--- src/rtl/led_frame_rx.sv ---
// led_frame_rx: oversampling receiver for the LED driver serial chain.
// Each SCLK rise carries one bit on every SDIs line. A frame per channel is
// NUM_DEVICES segments of {select bit, WORDS_PER_DEVICE x 48-bit triplet},
// closed by a LAT rise. Triplets are reported as they complete; the frame is
// reported as done (well formed) or errored (bad select bit, short, overrun).
//
// Ports:
//   spiClk     sole clock, rising edge
//   nReset     asynchronous active-low reset
//   SDIs       serial data, one line per channel (asynchronous)
//   SCLK       serial clock (asynchronous), data taken on its rising edge
//   LAT        latch strobe (asynchronous), rising edge ends the frame
//   wordValid  one-cycle pulse, wordData/wordIdx valid
//   wordData   channel c at [c*48 +: 48], first-received bit in bit 47
//   wordIdx    triplet index within the frame
//   frameDone  one-cycle pulse, well-formed frame latched
//   frameErr   one-cycle pulse, malformed frame
//   busy       high while a frame is being received
module led_frame_rx #(
    parameter int unsigned NUM_SHIFT_CHANNEL = 4,
    parameter int unsigned NUM_DEVICES       = 2,
    parameter int unsigned WORDS_PER_DEVICE  = 16,
    parameter logic        EXPECT_SEL        = 1'b0,
    localparam int unsigned NumWords = NUM_DEVICES * WORDS_PER_DEVICE,
    localparam int unsigned IdxW     = (NumWords > 1) ? $clog2(NumWords) : 1,
    localparam int unsigned DataW    = NUM_SHIFT_CHANNEL * 48
) (
    input  logic                         spiClk,
    input  logic                         nReset,
    input  logic [NUM_SHIFT_CHANNEL-1:0] SDIs,
    input  logic                         SCLK,
    input  logic                         LAT,
    output logic                         wordValid,
    output logic [DataW-1:0]             wordData,
    output logic [IdxW-1:0]              wordIdx,
    output logic                         frameDone,
    output logic                         frameErr,
    output logic                         busy
);

    localparam int unsigned DevW  = (NUM_DEVICES > 1) ? $clog2(NUM_DEVICES) : 1;
    localparam int unsigned WordW = (WORDS_PER_DEVICE > 1) ? $clog2(WORDS_PER_DEVICE) : 1;

    typedef enum logic [2:0] {StIdle, StSel, StData, StWaitLat, StDrop} state_e;

    // Synchronisers plus one delay stage for edge detection.
    logic [2:0]                   sclk_sync_q;
    logic [2:0]                   lat_sync_q;
    logic [NUM_SHIFT_CHANNEL-1:0] sdi_meta_q, sdi_sync_q;
    // Registered detect cycle: rise flags and the data sampled with them.
    logic                         sclk_rise_q, lat_rise_q;
    logic [NUM_SHIFT_CHANNEL-1:0] sdi_smp_q;

    state_e           state_q, state_d;
    logic [5:0]       bit_cnt_q, bit_cnt_d;
    logic [WordW-1:0] word_cnt_q, word_cnt_d;
    logic [DevW-1:0]  dev_cnt_q, dev_cnt_d;
    logic [IdxW-1:0]  idx_q, idx_d;
    logic [DataW-1:0] shift_q, shift_d, shift_nxt;
    logic [DataW-1:0] word_data_q, word_data_d;
    logic [IdxW-1:0]  word_idx_q, word_idx_d;
    logic             word_valid_q, word_valid_d;
    logic             frame_done_q, frame_done_d;
    logic             frame_err_q, frame_err_d;
    logic             busy_q, busy_d;
    logic             sel_ok;

    always_ff @(posedge spiClk or negedge nReset) begin
        if (!nReset) begin
            sclk_sync_q <= '0;
            lat_sync_q  <= '0;
            sdi_meta_q  <= '0;
            sdi_sync_q  <= '0;
            sclk_rise_q <= 1'b0;
            lat_rise_q  <= 1'b0;
            sdi_smp_q   <= '0;
        end else begin
            sclk_sync_q <= {sclk_sync_q[1:0], SCLK};
            lat_sync_q  <= {lat_sync_q[1:0], LAT};
            sdi_meta_q  <= SDIs;
            sdi_sync_q  <= sdi_meta_q;
            sclk_rise_q <= sclk_sync_q[1] & ~sclk_sync_q[2];
            lat_rise_q  <= lat_sync_q[1] & ~lat_sync_q[2];
            sdi_smp_q   <= sdi_sync_q;
        end
    end

    assign sel_ok = (sdi_smp_q == {NUM_SHIFT_CHANNEL{EXPECT_SEL}});

    always_comb begin
        shift_nxt = '0;
        for (int c = 0; c < NUM_SHIFT_CHANNEL; c++) begin
            shift_nxt[c*48 +: 48] = {shift_q[c*48 +: 47], sdi_smp_q[c]};
        end
    end

    always_comb begin
        state_d      = state_q;
        bit_cnt_d    = bit_cnt_q;
        word_cnt_d   = word_cnt_q;
        dev_cnt_d    = dev_cnt_q;
        idx_d        = idx_q;
        shift_d      = shift_q;
        word_data_d  = word_data_q;
        word_idx_d   = word_idx_q;
        word_valid_d = 1'b0;
        frame_done_d = 1'b0;
        frame_err_d  = 1'b0;
        busy_d       = busy_q;

        // LAT has priority over a coincident SCLK rise.
        if (lat_rise_q) begin
            if (state_q != StIdle) begin
                busy_d     = 1'b0;
                bit_cnt_d  = '0;
                word_cnt_d = '0;
                dev_cnt_d  = '0;
                idx_d      = '0;
                state_d    = StIdle;
            end
            if (state_q == StWaitLat) begin
                frame_done_d = 1'b1;
            end else if (state_q == StSel || state_q == StData) begin
                frame_err_d = 1'b1;
            end
        end else if (sclk_rise_q) begin
            unique case (state_q)
                StIdle, StSel: begin
                    busy_d = 1'b1;
                    if (sel_ok) begin
                        state_d = StData;
                    end else begin
                        frame_err_d = 1'b1;
                        state_d     = StDrop;
                    end
                end
                StData: begin
                    shift_d = shift_nxt;
                    if (bit_cnt_q == 6'd47) begin
                        bit_cnt_d    = '0;
                        word_data_d  = shift_nxt;
                        word_idx_d   = idx_q;
                        word_valid_d = 1'b1;
                        idx_d        = idx_q + IdxW'(1);
                        if (word_cnt_q == WordW'(WORDS_PER_DEVICE - 1)) begin
                            word_cnt_d = '0;
                            if (dev_cnt_q == DevW'(NUM_DEVICES - 1)) begin
                                state_d = StWaitLat;
                            end else begin
                                dev_cnt_d = dev_cnt_q + DevW'(1);
                                state_d   = StSel;
                            end
                        end else begin
                            word_cnt_d = word_cnt_q + WordW'(1);
                        end
                    end else begin
                        bit_cnt_d = bit_cnt_q + 6'd1;
                    end
                end
                StWaitLat: begin
                    frame_err_d = 1'b1;
                    state_d     = StDrop;
                end
                StDrop: begin
                end
                default: state_d = StIdle;
            endcase
        end
    end

    always_ff @(posedge spiClk or negedge nReset) begin
        if (!nReset) begin
            state_q      <= StIdle;
            bit_cnt_q    <= '0;
            word_cnt_q   <= '0;
            dev_cnt_q    <= '0;
            idx_q        <= '0;
            shift_q      <= '0;
            word_data_q  <= '0;
            word_idx_q   <= '0;
            word_valid_q <= 1'b0;
            frame_done_q <= 1'b0;
            frame_err_q  <= 1'b0;
            busy_q       <= 1'b0;
        end else begin
            state_q      <= state_d;
            bit_cnt_q    <= bit_cnt_d;
            word_cnt_q   <= word_cnt_d;
            dev_cnt_q    <= dev_cnt_d;
            idx_q        <= idx_d;
            shift_q      <= shift_d;
            word_data_q  <= word_data_d;
            word_idx_q   <= word_idx_d;
            word_valid_q <= word_valid_d;
            frame_done_q <= frame_done_d;
            frame_err_q  <= frame_err_d;
            busy_q       <= busy_d;
        end
    end

    assign wordValid = word_valid_q;
    assign wordData  = word_data_q;
    assign wordIdx   = word_idx_q;
    assign frameDone = frame_done_q;
    assign frameErr  = frame_err_q;
    assign busy      = busy_q;

endmodule

--- config.mk ---
export PLATFORM = asap7
export DESIGN_NAME = led_frame_rx
export DESIGN_NICKNAME = d
export VERILOG_FILES = /design/src/rtl/led_frame_rx.sv
export SDC_FILE = /design/constraint.sdc
export NUM_CORES = 1
export LEC_CHECK = 0
export ABC_AREA = 1
export BUFFER_PORTS_ARGS = -buffer_cell BUFx2_ASAP7_75t_R
export CORE_ASPECT_RATIO = 0.9
export CORE_UTILIZATION = 32
export CORNER = BC
export CTS_BUF_LIST = BUFx2_ASAP7_75t_R BUFx4_ASAP7_75t_R BUFx8_ASAP7_75t_R
export DETAILED_ROUTE_END_ITERATION = 10
export GPL_TIMING_DRIVEN = 0
export SLEW_MARGIN = 20
export SYNTH_ARGS = -nofsm -noshare
export SYNTH_HDL_FRONTEND = slang
export SYNTH_SLANG_ARGS = --single-unit
--- constraint.sdc ---
# times in ps, capacitances in fF
create_clock -name spiClk -period 490 [get_ports spiClk]
set_clock_uncertainty 5 [all_clocks]
set_input_delay 49 -clock spiClk [delete_from_list [all_inputs] [get_ports spiClk]]
set_output_delay 49 -clock spiClk [all_outputs]
set_load 3 [all_outputs]
--- asap7_excerpts/config.mk ---
# Some lines of asap7/config.mk
# The design's config.mk overrides what is set with ?=.
export DONT_USE_CELLS          = *x1p*_ASAP7* *xp*_ASAP7*
export DONT_USE_CELLS          += SDF* ICG*
export PLACE_DENSITY ?= 0.60
export MIN_ROUTING_LAYER       ?= M2
export MIN_CLK_ROUTING_LAYER   ?= M4
export MAX_ROUTING_LAYER       ?= M7
--- asap7_excerpts/tech.lef ---
# Some lines of asap7/lef/asap7_tech_1x_201209.lef
LAYER M1
  TYPE ROUTING ;
  DIRECTION VERTICAL ;
  PITCH 0.036 ;
  WIDTH 0.018 ;
END M1
LAYER M2
  TYPE ROUTING ;
  DIRECTION HORIZONTAL ;
  WIDTH 0.018 ;
  PITCH 0.045 0.036 ;
END M2
LAYER M3
  TYPE ROUTING ;
  DIRECTION VERTICAL ;
  PITCH 0.036 ;
  WIDTH 0.018 ;
END M3
LAYER M4
  TYPE ROUTING ;
  DIRECTION HORIZONTAL ;
  PITCH 0.048 ;
  WIDTH 0.024 ;
END M4
LAYER M5
  TYPE ROUTING ;
  DIRECTION VERTICAL ;
  PITCH 0.048 ;
  WIDTH 0.024 ;
END M5
LAYER M6
  TYPE ROUTING ;
  DIRECTION HORIZONTAL ;
  PITCH 0.064 ;
  WIDTH 0.032 ;
END M6
LAYER M7
  TYPE ROUTING ;
  DIRECTION VERTICAL ;
  PITCH 0.064 ;
  WIDTH 0.032 ;
  TYPE ROUTING ;
  DIRECTION VERTICAL ;
END M7
# Some lines of asap7/lef/asap7sc7p5t_28_R_1x_220121a.lef
SITE asap7sc7p5t
  CLASS CORE ;
  SIZE 0.054 BY 0.270 ;
END asap7sc7p5t
--- asap7_excerpts/setRC.tcl ---
# Some lines of asap7/setRC.tcl
# Resistance in kohm and capacitance in fF, per um of wire. Final timing uses extracted values instead.
set_layer_rc -layer M2 -resistance 4.62311E-02 -capacitance 1.84542E-01
set_layer_rc -layer M3 -resistance 3.63251E-02 -capacitance 1.53955E-01
set_layer_rc -layer M4 -resistance 2.03083E-02 -capacitance 1.89434E-01
set_layer_rc -layer M5 -resistance 1.93005E-02 -capacitance 1.71593E-01
set_layer_rc -layer M6 -resistance 1.18619E-02 -capacitance 1.76146E-01
set_layer_rc -layer M7 -resistance 1.25311E-02 -capacitance 1.47030E-01
set_wire_rc -signal -resistance 3.23151E-02 -capacitance 1.73323E-01
set_wire_rc -clock -resistance 5.13971E-02 -capacitance 1.44549E-01
--- asap7_excerpts/cells.lib ---
/* An excerpt, not the whole library; the values are those that the flow read. It holds, for a
   selection of cell families, the type with the most instances after synthesis (run 1). It also
   covers part of the worst setup path after synthesis (run 1). Delay tables are given for some arcs
   of that path, cut to the rows and columns near its slews and loads. The other tables are samples,
   cut to their first index points. Units and nominal conditions, the same in each file, are given
   once. Everything else is left out. */
/* asap7/lib/NLDM/asap7sc7p5t_AO_RVT_FF_nldm_211120.lib.gz */
library (asap7sc7p5t_AO_RVT_FF_nldm_211120) {
  delay_model : table_lookup;
  capacitive_load_unit (1,ff);
  leakage_power_unit : "1pW";
  time_unit : "1ps";
  voltage_unit : "1V";
  nom_temperature : 0;
  nom_voltage : 0.77;
  operating_conditions (PVT_0P77V_0C) {
    process : 1;
    temperature : 0;
    voltage : 0.77;
  }
  cell (AO21x1_ASAP7_75t_R) {
    area : 0.08748;
    leakage_power () {
      value : 82.0151;
    }
    pin (Y) {
      direction : output;
      function : "(A1 * A2) + (B)";
      max_capacitance : 46.08;
    }
    pin (A1) {
      direction : input;
      capacitance : 0.620008;
    }
    pin (A2) {
      direction : input;
      capacitance : 0.634173;
    }
    pin (B) {
      direction : input;
      capacitance : 0.634463;
    }
  }
}
/* asap7/lib/NLDM/asap7sc7p5t_INVBUF_RVT_FF_nldm_220122.lib.gz */
library (asap7sc7p5t_INVBUF_RVT_FF_nldm_211120) {
  lu_table_template (delay_template_7x7_x1) {
    variable_1 : input_net_transition;
    variable_2 : total_output_net_capacitance;
  }
  cell (BUFx3_ASAP7_75t_R) {
    area : 0.08748;
    pin (Y) {
      direction : output;
      function : "A";
      max_capacitance : 92.16;
      timing () {
        related_pin : "A";
        timing_sense : positive_unate;
        timing_type : combinational;
        cell_fall (delay_template_7x7_x1) {
          index_1 ("10, 20");
          index_2 ("2.88, 5.76, 11.52");
          values ( \
            "15.4008, 18.1104, 22.91", \
            "18.4813, 21.196, 26.0084" \
          );
        }
      }
    }
    pin (A) {
      direction : input;
      capacitance : 0.693513;
    }
  }
  cell (INVx1_ASAP7_75t_R) {
    area : 0.04374;
    leakage_power () {
      value : 32.6162;
    }
    pin (Y) {
      direction : output;
      function : "!A";
      max_capacitance : 46.08;
    }
    pin (A) {
      direction : input;
      capacitance : 0.683716;
    }
  }
  cell (INVx2_ASAP7_75t_R) {
    area : 0.05832;
    pin (Y) {
      direction : output;
      function : "!A";
      max_capacitance : 92.16;
      timing () {
        related_pin : "A";
        timing_sense : negative_unate;
        timing_type : combinational;
        cell_rise (delay_template_7x7_x1) {
          index_1 ("10, 20, 40");
          index_2 ("1.44, 2.88");
          values ( \
            "6.27745, 8.52927", \
            "8.25895, 11.2629", \
            "10.978, 14.9511" \
          );
        }
      }
    }
    pin (A) {
      direction : input;
      capacitance : 1.32045;
    }
  }
}
/* asap7/lib/NLDM/asap7sc7p5t_OA_RVT_FF_nldm_211120.lib.gz */
library (asap7sc7p5t_OA_RVT_FF_nldm_211120) {
  lu_table_template (delay_template_7x7_x1) {
    variable_1 : input_net_transition;
    variable_2 : total_output_net_capacitance;
  }
  cell (OAI21x1_ASAP7_75t_R) {
    area : 0.11664;
    pin (Y) {
      direction : output;
      function : "(!A1 * !A2) + (!B)";
      max_capacitance : 46.08;
      timing () {
        related_pin : "A2";
        timing_sense : negative_unate;
        timing_type : combinational;
        cell_fall (delay_template_7x7_x1) {
          index_1 ("10, 20, 40");
          index_2 ("0.72, 1.44, 2.88");
          values ( \
            "7.03989, 8.62288, 11.5487", \
            "8.36556, 10.1542, 13.3661", \
            "10.1684, 12.3779, 16.1787" \
          );
        }
      }
    }
    pin (A1) {
      direction : input;
      capacitance : 1.23921;
    }
    pin (A2) {
      direction : input;
      capacitance : 1.07892;
    }
    pin (B) {
      direction : input;
      capacitance : 1.37889;
    }
  }
}
/* asap7/lib/NLDM/asap7sc7p5t_SIMPLE_RVT_FF_nldm_211120.lib.gz */
library (asap7sc7p5t_SIMPLE_RVT_FF_nldm_250407) {
  lu_table_template (delay_template_7x7) {
    variable_1 : input_net_transition;
    variable_2 : total_output_net_capacitance;
  }
  cell (NAND2x1_ASAP7_75t_R) {
    area : 0.08748;
    pin (Y) {
      direction : output;
      function : "(!A) + (!B)";
      max_capacitance : 46.08;
      timing () {
        related_pin : "A";
        timing_sense : negative_unate;
        timing_type : combinational;
        cell_rise (delay_template_7x7) {
          index_1 ("5, 10, 20");
          index_2 ("5.76, 11.52, 23.04");
          values ( \
            "21.2951, 36.4812, 66.7706", \
            "23.0008, 38.2052, 68.507", \
            "26.4519, 41.6977, 72.0438" \
          );
        }
      }
      timing () {
        related_pin : "B";
        timing_sense : negative_unate;
        timing_type : combinational;
        cell_rise (delay_template_7x7) {
          index_1 ("20, 40, 80");
          index_2 ("2.88, 5.76");
          values ( \
            "17.2648, 25.0184", \
            "22.7989, 31.8865", \
            "30.6842, 42.7136" \
          );
        }
      }
    }
    pin (A) {
      direction : input;
      capacitance : 1.07898;
    }
    pin (B) {
      direction : input;
      capacitance : 1.08055;
    }
  }
  cell (NOR2x1_ASAP7_75t_R) {
    area : 0.08748;
    cell_leakage_power : 45.8729;
    leakage_power () {
      value : 45.8729;
    }
    pin (Y) {
      direction : output;
      function : "(!A * !B)";
      max_capacitance : 46.08;
      timing () {
        related_pin : "B";
        timing_sense : negative_unate;
        timing_type : combinational;
        cell_fall (delay_template_7x7) {
          index_1 ("5, 10, 20");
          index_2 ("1.44, 2.88, 5.76");
          values ( \
            "7.58798, 11.061, 17.8188", \
            "9.07232, 12.5792, 19.3799", \
            "11.4265, 15.6103, 22.5113" \
          );
        }
      }
    }
    pin (A) {
      direction : input;
      capacitance : 1.08944;
    }
    pin (B) {
      direction : input;
      capacitance : 1.10419;
    }
  }
}
/* asap7/lib/NLDM/asap7sc7p5t_SEQ_RVT_FF_nldm_220123.lib */
library (asap7sc7p5t_SEQ_RVT_FF_nldm_220123) {
  lu_table_template (delay_template_7x7) {
    variable_1 : input_net_transition;
    variable_2 : total_output_net_capacitance;
  }
  power_lut_template (passive_power_template_7x1) {
    variable_1 : input_transition_time;
  }
  cell (DFFASRHQNx1_ASAP7_75t_R) {
    area : 0.37908;
    leakage_power () {
      value : 190.671;
    }
    pin (QN) {
      direction : output;
      function : "IQN";
      max_capacitance : 46.08;
      timing () {
        related_pin : "CLK";
        timing_sense : non_unate;
        timing_type : rising_edge;
        cell_fall (delay_template_7x7) {
          index_1 ("5, 10");
          index_2 ("0.72, 1.44");
          values ( \
            "36.5224, 40.4407", \
            "38.0546, 41.9779" \
          );
        }
      }
    }
    pin (CLK) {
      direction : input;
      capacitance : 0.503152;
      internal_power () {
        when : "(!D * !RESETN * !SETN * !QN)";
        rise_power (passive_power_template_7x1) {
          index_1 ("5, 10, 20");
          values ( \
            "0.3345, 0.32966, 0.324972" \
          );
        }
      }
    }
    pin (D) {
      direction : input;
      capacitance : 0.623429;
    }
    pin (RESETN) {
      direction : input;
      capacitance : 0.802909;
    }
    pin (SETN) {
      direction : input;
      capacitance : 1.16446;
    }
    ff (IQN,IQNN) {
      clear : "!SETN";
      clocked_on : "CLK";
      next_state : "!D";
      preset : "!RESETN";
    }
  }
}
Cells and area after synthesis (run 1), for the excerpt's cell types
cells by type
  cell type         count  area (µm²)
  DFFASRHQNx1       428    162.246
  INVx1             235    10.279
  NOR2x1            220    19.246
  AO21x1            210    18.371
  NAND2x1           33     2.887
  OAI21x1           17     1.983
  BUFx3             10     0.875
  INVx2             2      0.117
  other types (15)  496    51.555
  all cells         1651   267.558

Cell delays on the worst setup path before layout (run 1)
OpenSTA, ideal clock, no wires.

start of the path
  path kind = register to register
  clock arrival at the launching flip-flop = 0.0 ps

arcs
  cell type    pins       edge in and out  input slew (ps)  fanout  load (fF)  arc delay (ps)
  DFFASRHQNx1  CLK to QN  rise to fall     0.0              1       0.69       34.8
  BUFx3        A to Y     fall to fall     14.2             6       6.01       19.6
  INVx2        A to Y     fall to rise     13.3             2       2.34       8.5
  NOR2x1       B to Y     rise to fall     10.3             3       3.15       13.3
  NAND2x1      B to Y     fall to rise     25.6             2       2.92       18.9
  BUFx3        A to Y     rise to rise     24.0             10      6.27       21.6
  OAI21x1      A2 to Y    rise to fall     16.0             2       1.62       9.9
  NAND2x1      A to Y     fall to rise     16.3             9       8.91       33.5
  INVx1        A to Y     rise to fall     58.3             4       4.32       26.1
  OAI21x1      A2 to Y    fall to rise     33.2             1       0.62       12.0

end of the path
  data arrival time = 198.4 ps
  required time = 469.5 ps
  slack = 271.2 ps

==> summary.txt, run 1 <==
STA
  • Fin crit share: 0.563
  • Max-slew violations: 0
  • Fmax: roughly 3600 MHz
  • Hold Fails Final Rpt: 0
  • Worst-margin pin slew: approximately 310 ps
  • Slew margin rel.: 0.0200
  • Final setup viols: 0
  • RSZ-0062 raised after global routing: false
  • Setup TNS: 0 ps
  • Final worst path period need: 276 ps

Route
  • Vias: between 15000 and 20000
  • Initial DRC count: 326
  • Routed wl M4: around 500 µm
  • WL M3: 2590 µm
  • Wire length on M2: around 2300 µm
  • Post-route ant nets: 0
  • WL/cell: between 2 and 2.5 µm
  • DRT Wirelength: 5590 µm
  • DRT Pass-1 Iters: 5
  • DR DRC count: 0
  • Via-to-Cell Ratio: approximately 6.4

Yosys
  • Ys flop type: DFFASRHQNx1
  • Yosys top cell by area: DFFASRHQNx1
  • Top cells by area, synth: DFFASRHQNx1 (61%), AOI21x1 (8.0%), NOR2x1 (7.2%)
  • Sequential cell area fraction in the yosys report: 0.606
  • Count of cell types in the netlist: 23
  • Yosys top cell area share: 0.606
  • Avg Inst Size Synth: 0.162 µm²
  • Cells after Synth: 1651
  • Synth top cells by count: DFFASRHQNx1 (428), INVx1 (235), NOR2x1 (220), AO21x1 (210), OA21x2 (188)
  • FFs w/ async S/R, synth: 1.00
  • Yosys warnings: 1
  • Leading cell type by number of instances after synthesis: DFFASRHQNx1
  • Synthesized cell area: 268 µm²
  • Post-synthesis register bit count: 428

Placement
  • Placed cells: 2543
  • HPWL after DPL: 3930 µm
  • Placed Instance Area: 310 µm²
  • Final Wtd Congestion: 0.542
  • Buffers on Ports: 208

Finish
  • Ant. Diodes: 0
  • Finished Cell Area: 325 µm²
  • Finished Layout Cells: 2658
  • Area growth syn-to-layout: 21.6%
  • Layout cell share with drive strength beyond 1: 0.267
  • Layout Utilization: 0.392
  • Nets: 2371

Floorplanning
  • Die Y: 29.4 µm
  • I/O Pins: roughly 210
  • Core Area: around 830 µm²
  • Row count: 101
  • Initial Util: 0.323
  • Full die area: 956 µm²
  • DIE WIDTH: around 32 µm

Setup path
  • Worst Setup Start Kind: flop
  • Worst Path Required: about 550 ps
  • R2R Path Start: lat_rise_q
  • Crit Path Category: flop to flop
  • Crit. End Element: flop
  • Worst reg2reg path depth: 10
  • Worst-path maximum fanout: 10
  • FF-to-FF setup slack: ~210 ps
  • Reg2reg end: wordData[140]
  • Data arrival, critical path: 331 ps

Power and ir drop
  • Internal power: 2.25 mW
  • NetSw: 1.08 mW
  • Flop pwr share: 0.460
  • Worst vdd rail ir drop: 2.45 mV
  • LEAKAGE: 145 nW
  • Comb power frac: 0.195
  • Power per cell area: 10200 nW/µm²
  • Sw Share: 0.325
  • Clock power frac: 0.345
  • Power Total: around 3.3 mW

Global routing
  • First-pass GRT wire length: 8690 µm
  • GR Util All Layers: 0.0699
  • Vias in the first global route: 15700
  • Overflow after GRT: 0
  • Largest net degree at the start of global routing: around 110

Clocking
  • CTS Buffer Depth: 3
  • # clock sinks: roughly 430
  • Post-CTS Setup Bufs: 0
  • CTS Buf Count: 51
  • TritonCTS clock tree: built
  • Worst-skew pair later-pin latency: 68 ps
  • CTS HTree Levels: 2
  • Clock-pin slew on the worst setup and hold paths: 12 ps
  • CTS root buffer: BUFx8

Run
  • Max-Cap Viols: 0

Hold path
  • Hold WC Path Type: input pin to async pin

Status
  • Outcome: finished clean
sequential cells by signal, summed over array words and instances, names as in the netlist, 4 cells and up:
register / flops
wordData: 192
shift_q: 188
bit_cnt_q: 6
idx_q: 5
wordIdx: 5
sdi_meta_q: 4
sdi_smp_q: 4
sdi_sync_q: 4
word_cnt_q: 4
power groups by stage:
stage | registers (mW) | clock network [mW] | logic (mW)
finish | 1.53 | 1.15 | 0.652
global route | 1.55 | 1.21 | 0.685
CTS | 1.53 | 1.17 | 0.653
detailed placement | 1.55 | 0 | 0.648
global placement | 1.56 | 0 | 0.630
floorplan | 1.51 | 0 | 0.581
worst max-delay path: stages, from the launching register on:
cell	delay, ps
DFFASRHQNx1	39
BUFx3	22
INVx3	18
NOR2x2	17
INVx3	20
NOR2x2	16
NAND2x2	22
BUFx3	28
BUFx3	29
NOR2x1	14
AO21x1	17
metal layers:
layer | part of all wire | global-route usage | vias to the layer above
M7 | 0 | 0 | -
M1 | - | - | 6251
M6 | 0 | 0 | 0
M3 | 0.46 | 0.133 | 815
M4 | 0.091 | 0.0228 | 169
M2 | 0.42 | 0.176 | 9861
M5 | 0.029 | 0.0145 | 0
layout by cell type, fill, tap and decap left out:
cell / instances
INVx4: 2
BUFx4f: 11
OAI21x1: 17
AOI21x1: 184
TIEHIx1: 428
INVx1: 235
NAND2x1: 33
BUFx8: 68
BUFx16f: 4
NAND3x1: 5
BUFx3: 10
NOR2x2: 2
XOR2x2: 6
INVx2: 7
OR2x2: 1
AND2x2: 3
BUFx2: 331
INVx3: 6
NOR2x1: 220
XNOR2x2: 1
AO21x1: 210
DFFASRHQNx1: 428
OA21x2: 188
AO32x1: 1
NAND2x2: 1
AND3x1: 3
what timing repair did:
item / CTS / global route
hold buffers: 20 / 0
resized for setup: 0 / 0
hold endpoints to repair: 57 / 0
logic make-up (layout without fill, tap and decap cells):
family,after synthesis,after routing,share of synthesized area
buffers and inverters,347,674,0.0712
other,1,428,0.000163
AOI/OAI and AO/OA,600,600,0.228
xor gates and xnor gates,7,7,0.00420
and+or+nand+nor,268,268,0.0896
DFF,428,428,0.606
per-stage QoR:
stage,setup WS (ps),hold WS (ps)
after floorplan,271,25.8
after global placement,-133,26.4
after detailed placement,218,26.5
after CTS,210,3.58
after global routing,197,5.28
final,214,8.11
layout make-up:
class / instances / area [µm²]
fill: 4036 / 504
sequential: 428 / 162
multi-input combinational: 875 / 86.2
tie: 428 / 18.7
timing repair buffer: 232 / 18.0
clock buffer: 84 / 13.0
inverter: 239 / 10.5
buffer: 108 / 8.50
tap: 253 / 7.38
clock inverter: 11 / 0.758
worst max-delay path by stage:
stage	from	end	slack [ps]	cells after the start
2_1_floorplan	state_q[2]	idx_q[3]	271	9
3_3_place_gp	nReset	wordData[16]	-133	1
3_5_place_dp	lat_rise_q	wordData[140]	218	10
4_1_cts	lat_rise_q	wordData[140]	210	10
5_1_grt	lat_rise_q	wordData[140]	197	10
6_report	lat_rise_q	wordData[140]	214	10
Power figures use the tool's default switching activity.
==> run 2: changes to the inputs <==
==> constraint.sdc (replaced) <==
# times in ps, capacitances in fF
create_clock -name spiClk -period 245 [get_ports spiClk]
set_clock_uncertainty 5 [all_clocks]
set_input_delay 24.5 -clock spiClk [delete_from_list [all_inputs] [get_ports spiClk]]
set_output_delay 24.5 -clock spiClk [all_outputs]
set_load 3 [all_outputs]
==> run 2 against run 1 <==
Against the previous run:
- combinational power is 100% higher
- final cell count is 0.98% higher
- count of clock-buffer cells in the layout stayed put
- global-route usage hardly changed
- sequential power is 100% higher
- die area stayed put
- worst hold slack worse by 1.4 ps
- first-iteration DRC count is 8.0% lower
- sequential share of layout area is 0.59 points lower
- maximum frequency is 17% higher
- via count is 0.53% higher
- largest cell class unchanged
- non-clock buffer count is 26 higher
==> summary.txt, run 2 (synthesis results as in run 1) <==
Floorplanning
  • Row count: roughly 100
  • Core Area: between 800 and 900 µm²
  • Full die area: 956 µm²
  • DIE WIDTH: roughly 32 µm
  • I/O Pins: 209
  • Die Y: 29.4 µm
  • Initial Util: 0.323

Finish
  • Area growth syn-to-layout: 23.0%
  • Finished Layout Cells: between 2000 and 3000
  • Max reg flops: 192
  • Layout cell share with drive strength beyond 1: 0.276
  • Finished Cell Area: roughly 330 µm²
  • Multi-input gate area: roughly 87 µm²
  • FILL cells: about 4000
  • Layout Utilization: 0.397
  • Ant. Diodes: 0
  • Commonest cells after routing, fill and taps aside: DFFASRHQNx1 (428), TIEHIx1 (428), BUFx2 (325)
  • Register area: between 150 and 200 µm²
  • Nets: 2397

Power and ir drop
  • Worst vdd rail ir drop: 4.91 mV
  • Power per cell area: slightly above 20000 nW/µm²
  • LEAKAGE: 152 nW
  • Power Total: 6.69 mW

STA
  • Fmax: between 4000 and 5000 MHz
  • Worst-margin pin slew: 252 ps
  • Final setup viols: 0
  • Final hold slack: between 6 and 7 ps
  • Fin crit share: 0.959
  • Max-slew violations: 0
  • Final WS setup: 10.0 ps
  • Final worst path period need: 235 ps
  • Slew margin rel.: 0.211
  • Setup TNS: 0 ps
  • Hold Fails Final Rpt: 0

Clocking
  • # clock sinks: 428
  • CTS Buffer Depth: 3
  • CTS Buf Count: 51
  • TritonCTS clock tree: built
  • Worst-skew pair later-pin latency: around 68 ps
  • CTS HTree Levels: 2
  • CTS root buffer: BUFx8
  • Clock-pin slew on the worst setup and hold paths: 12 ps

Setup path
  • Worst Setup Start Kind: flop
  • Delay-heaviest family, CP: simple AND/OR/NAND/NOR gates
  • Worst reg2reg path depth: 8
  • CP cell instances: NOR2x1 > NAND2x2 > NOR2x1 > NAND2x2 > BUFx6f > BUFx6f > BUFx2 > AO21x1
  • Data arrival, critical path: 281 ps
  • Crit path largest cell delay: 51 ps
  • Crit Path Category: flop to flop
  • Worst-path maximum fanout: 10
  • Levels on crit path: 8
  • CP max-delay cell: DFFASRHQNx1
  • Worst Path Required: between 200 and 300 ps
  • Critical path buffers and inverters: 3
  • Crit. End Element: flop

Global routing
  • First-pass GRT wire length: 8740 µm
  • GR Util All Layers: 0.0704
  • Overflow after GRT: 0
  • Largest net degree at the start of global routing: approximately 110
  • Vias in the first global route: 15800

Route
  • WL/cell: 2.10 µm
  • DRT Wirelength: 5640 µm
  • Initial DRC count: 300
  • Via-to-Cell Ratio: 6.40
  • DR DRC count: 0
  • Vias: 17200
  • Post-route ant nets: 0
  • DRT Pass-1 Iters: 3

Placement
  • Buffers on Ports: between 200 and 250
  • Placed cells: 2543
  • Placed Instance Area: 310 µm²
  • HPWL after DPL: 3930 µm
  • Final Wtd Congestion: 0.542
  • DP Worst Slack: -27.1 ps

Hold path
  • Hold WC Path Type: input pin to async pin

Run
  • Max-Cap Viols: 0

Status
  • Outcome: finished clean
==> run 2: worst reg2reg max path, stage delays in order (launching register included) <==
cell,delay (ps)
DFFASRHQNx1,51
NOR2x1,22
NAND2x2,16
NOR2x1,18
NAND2x2,25
BUFx6f,19
BUFx6f,16
BUFx2,29
AO21x1,18
==> run 2: final timing paths <==
kind	start	endpoint	slack, ps
min in group spiClk	SDIs[3]	sdi_meta_q[3]	10
hold / removal	nReset	shift_q[119]	7
hold reg to reg	sdi_sync_q[1]	sdi_smp_q[1]	24
max in group asynchronous	nReset	shift_q[172]	54
setup reg to reg	bit_cnt_q[2]	wordData[117]	10
setup / recovery	bit_cnt_q[2]	wordData[117]	10
==> run 2: final cells by class <==
cell class	instances	area share
sequential	428	0.493
multi-input combinational	875	0.263
timing repair buffer	258	0.0620
tie	428	0.0569
clock buffer	84	0.0394
inverter	239	0.0322
buffer	108	0.0292
tap	253	0.0224
clock inverter	11	0.00230
==> run 2: what timing repair did <==
item,in CTS,in global routing
gates resized for setup,29,25
hold buffers,34,0
pin swaps,2,3
endpoints found under the setup margin,292,270
setup buffers,2,7
endpoints found under the hold margin,145,0
gates cloned,1,1
==> run 2: power breakdown <==
group	total, mW	switching, mW	internal (mW)
Combinational	1.32	0.615	0.707
Clock	2.30	0.971	1.33
Sequential	3.07	0.592	2.48
Total	6.69	2.18	4.51
==> run 2: layer usage <==
layer | vias up | wire length (µm) | track usage
M6 | 0 | 0 | 0
M1 | 6303 | - | -
M5 | 0 | 163 | 0.0146
M7 | - | 0 | 0
M2 | 9895 | 2330 | 0.176
M4 | 171 | 527 | 0.0227
M3 | 817 | 2620 | 0.134
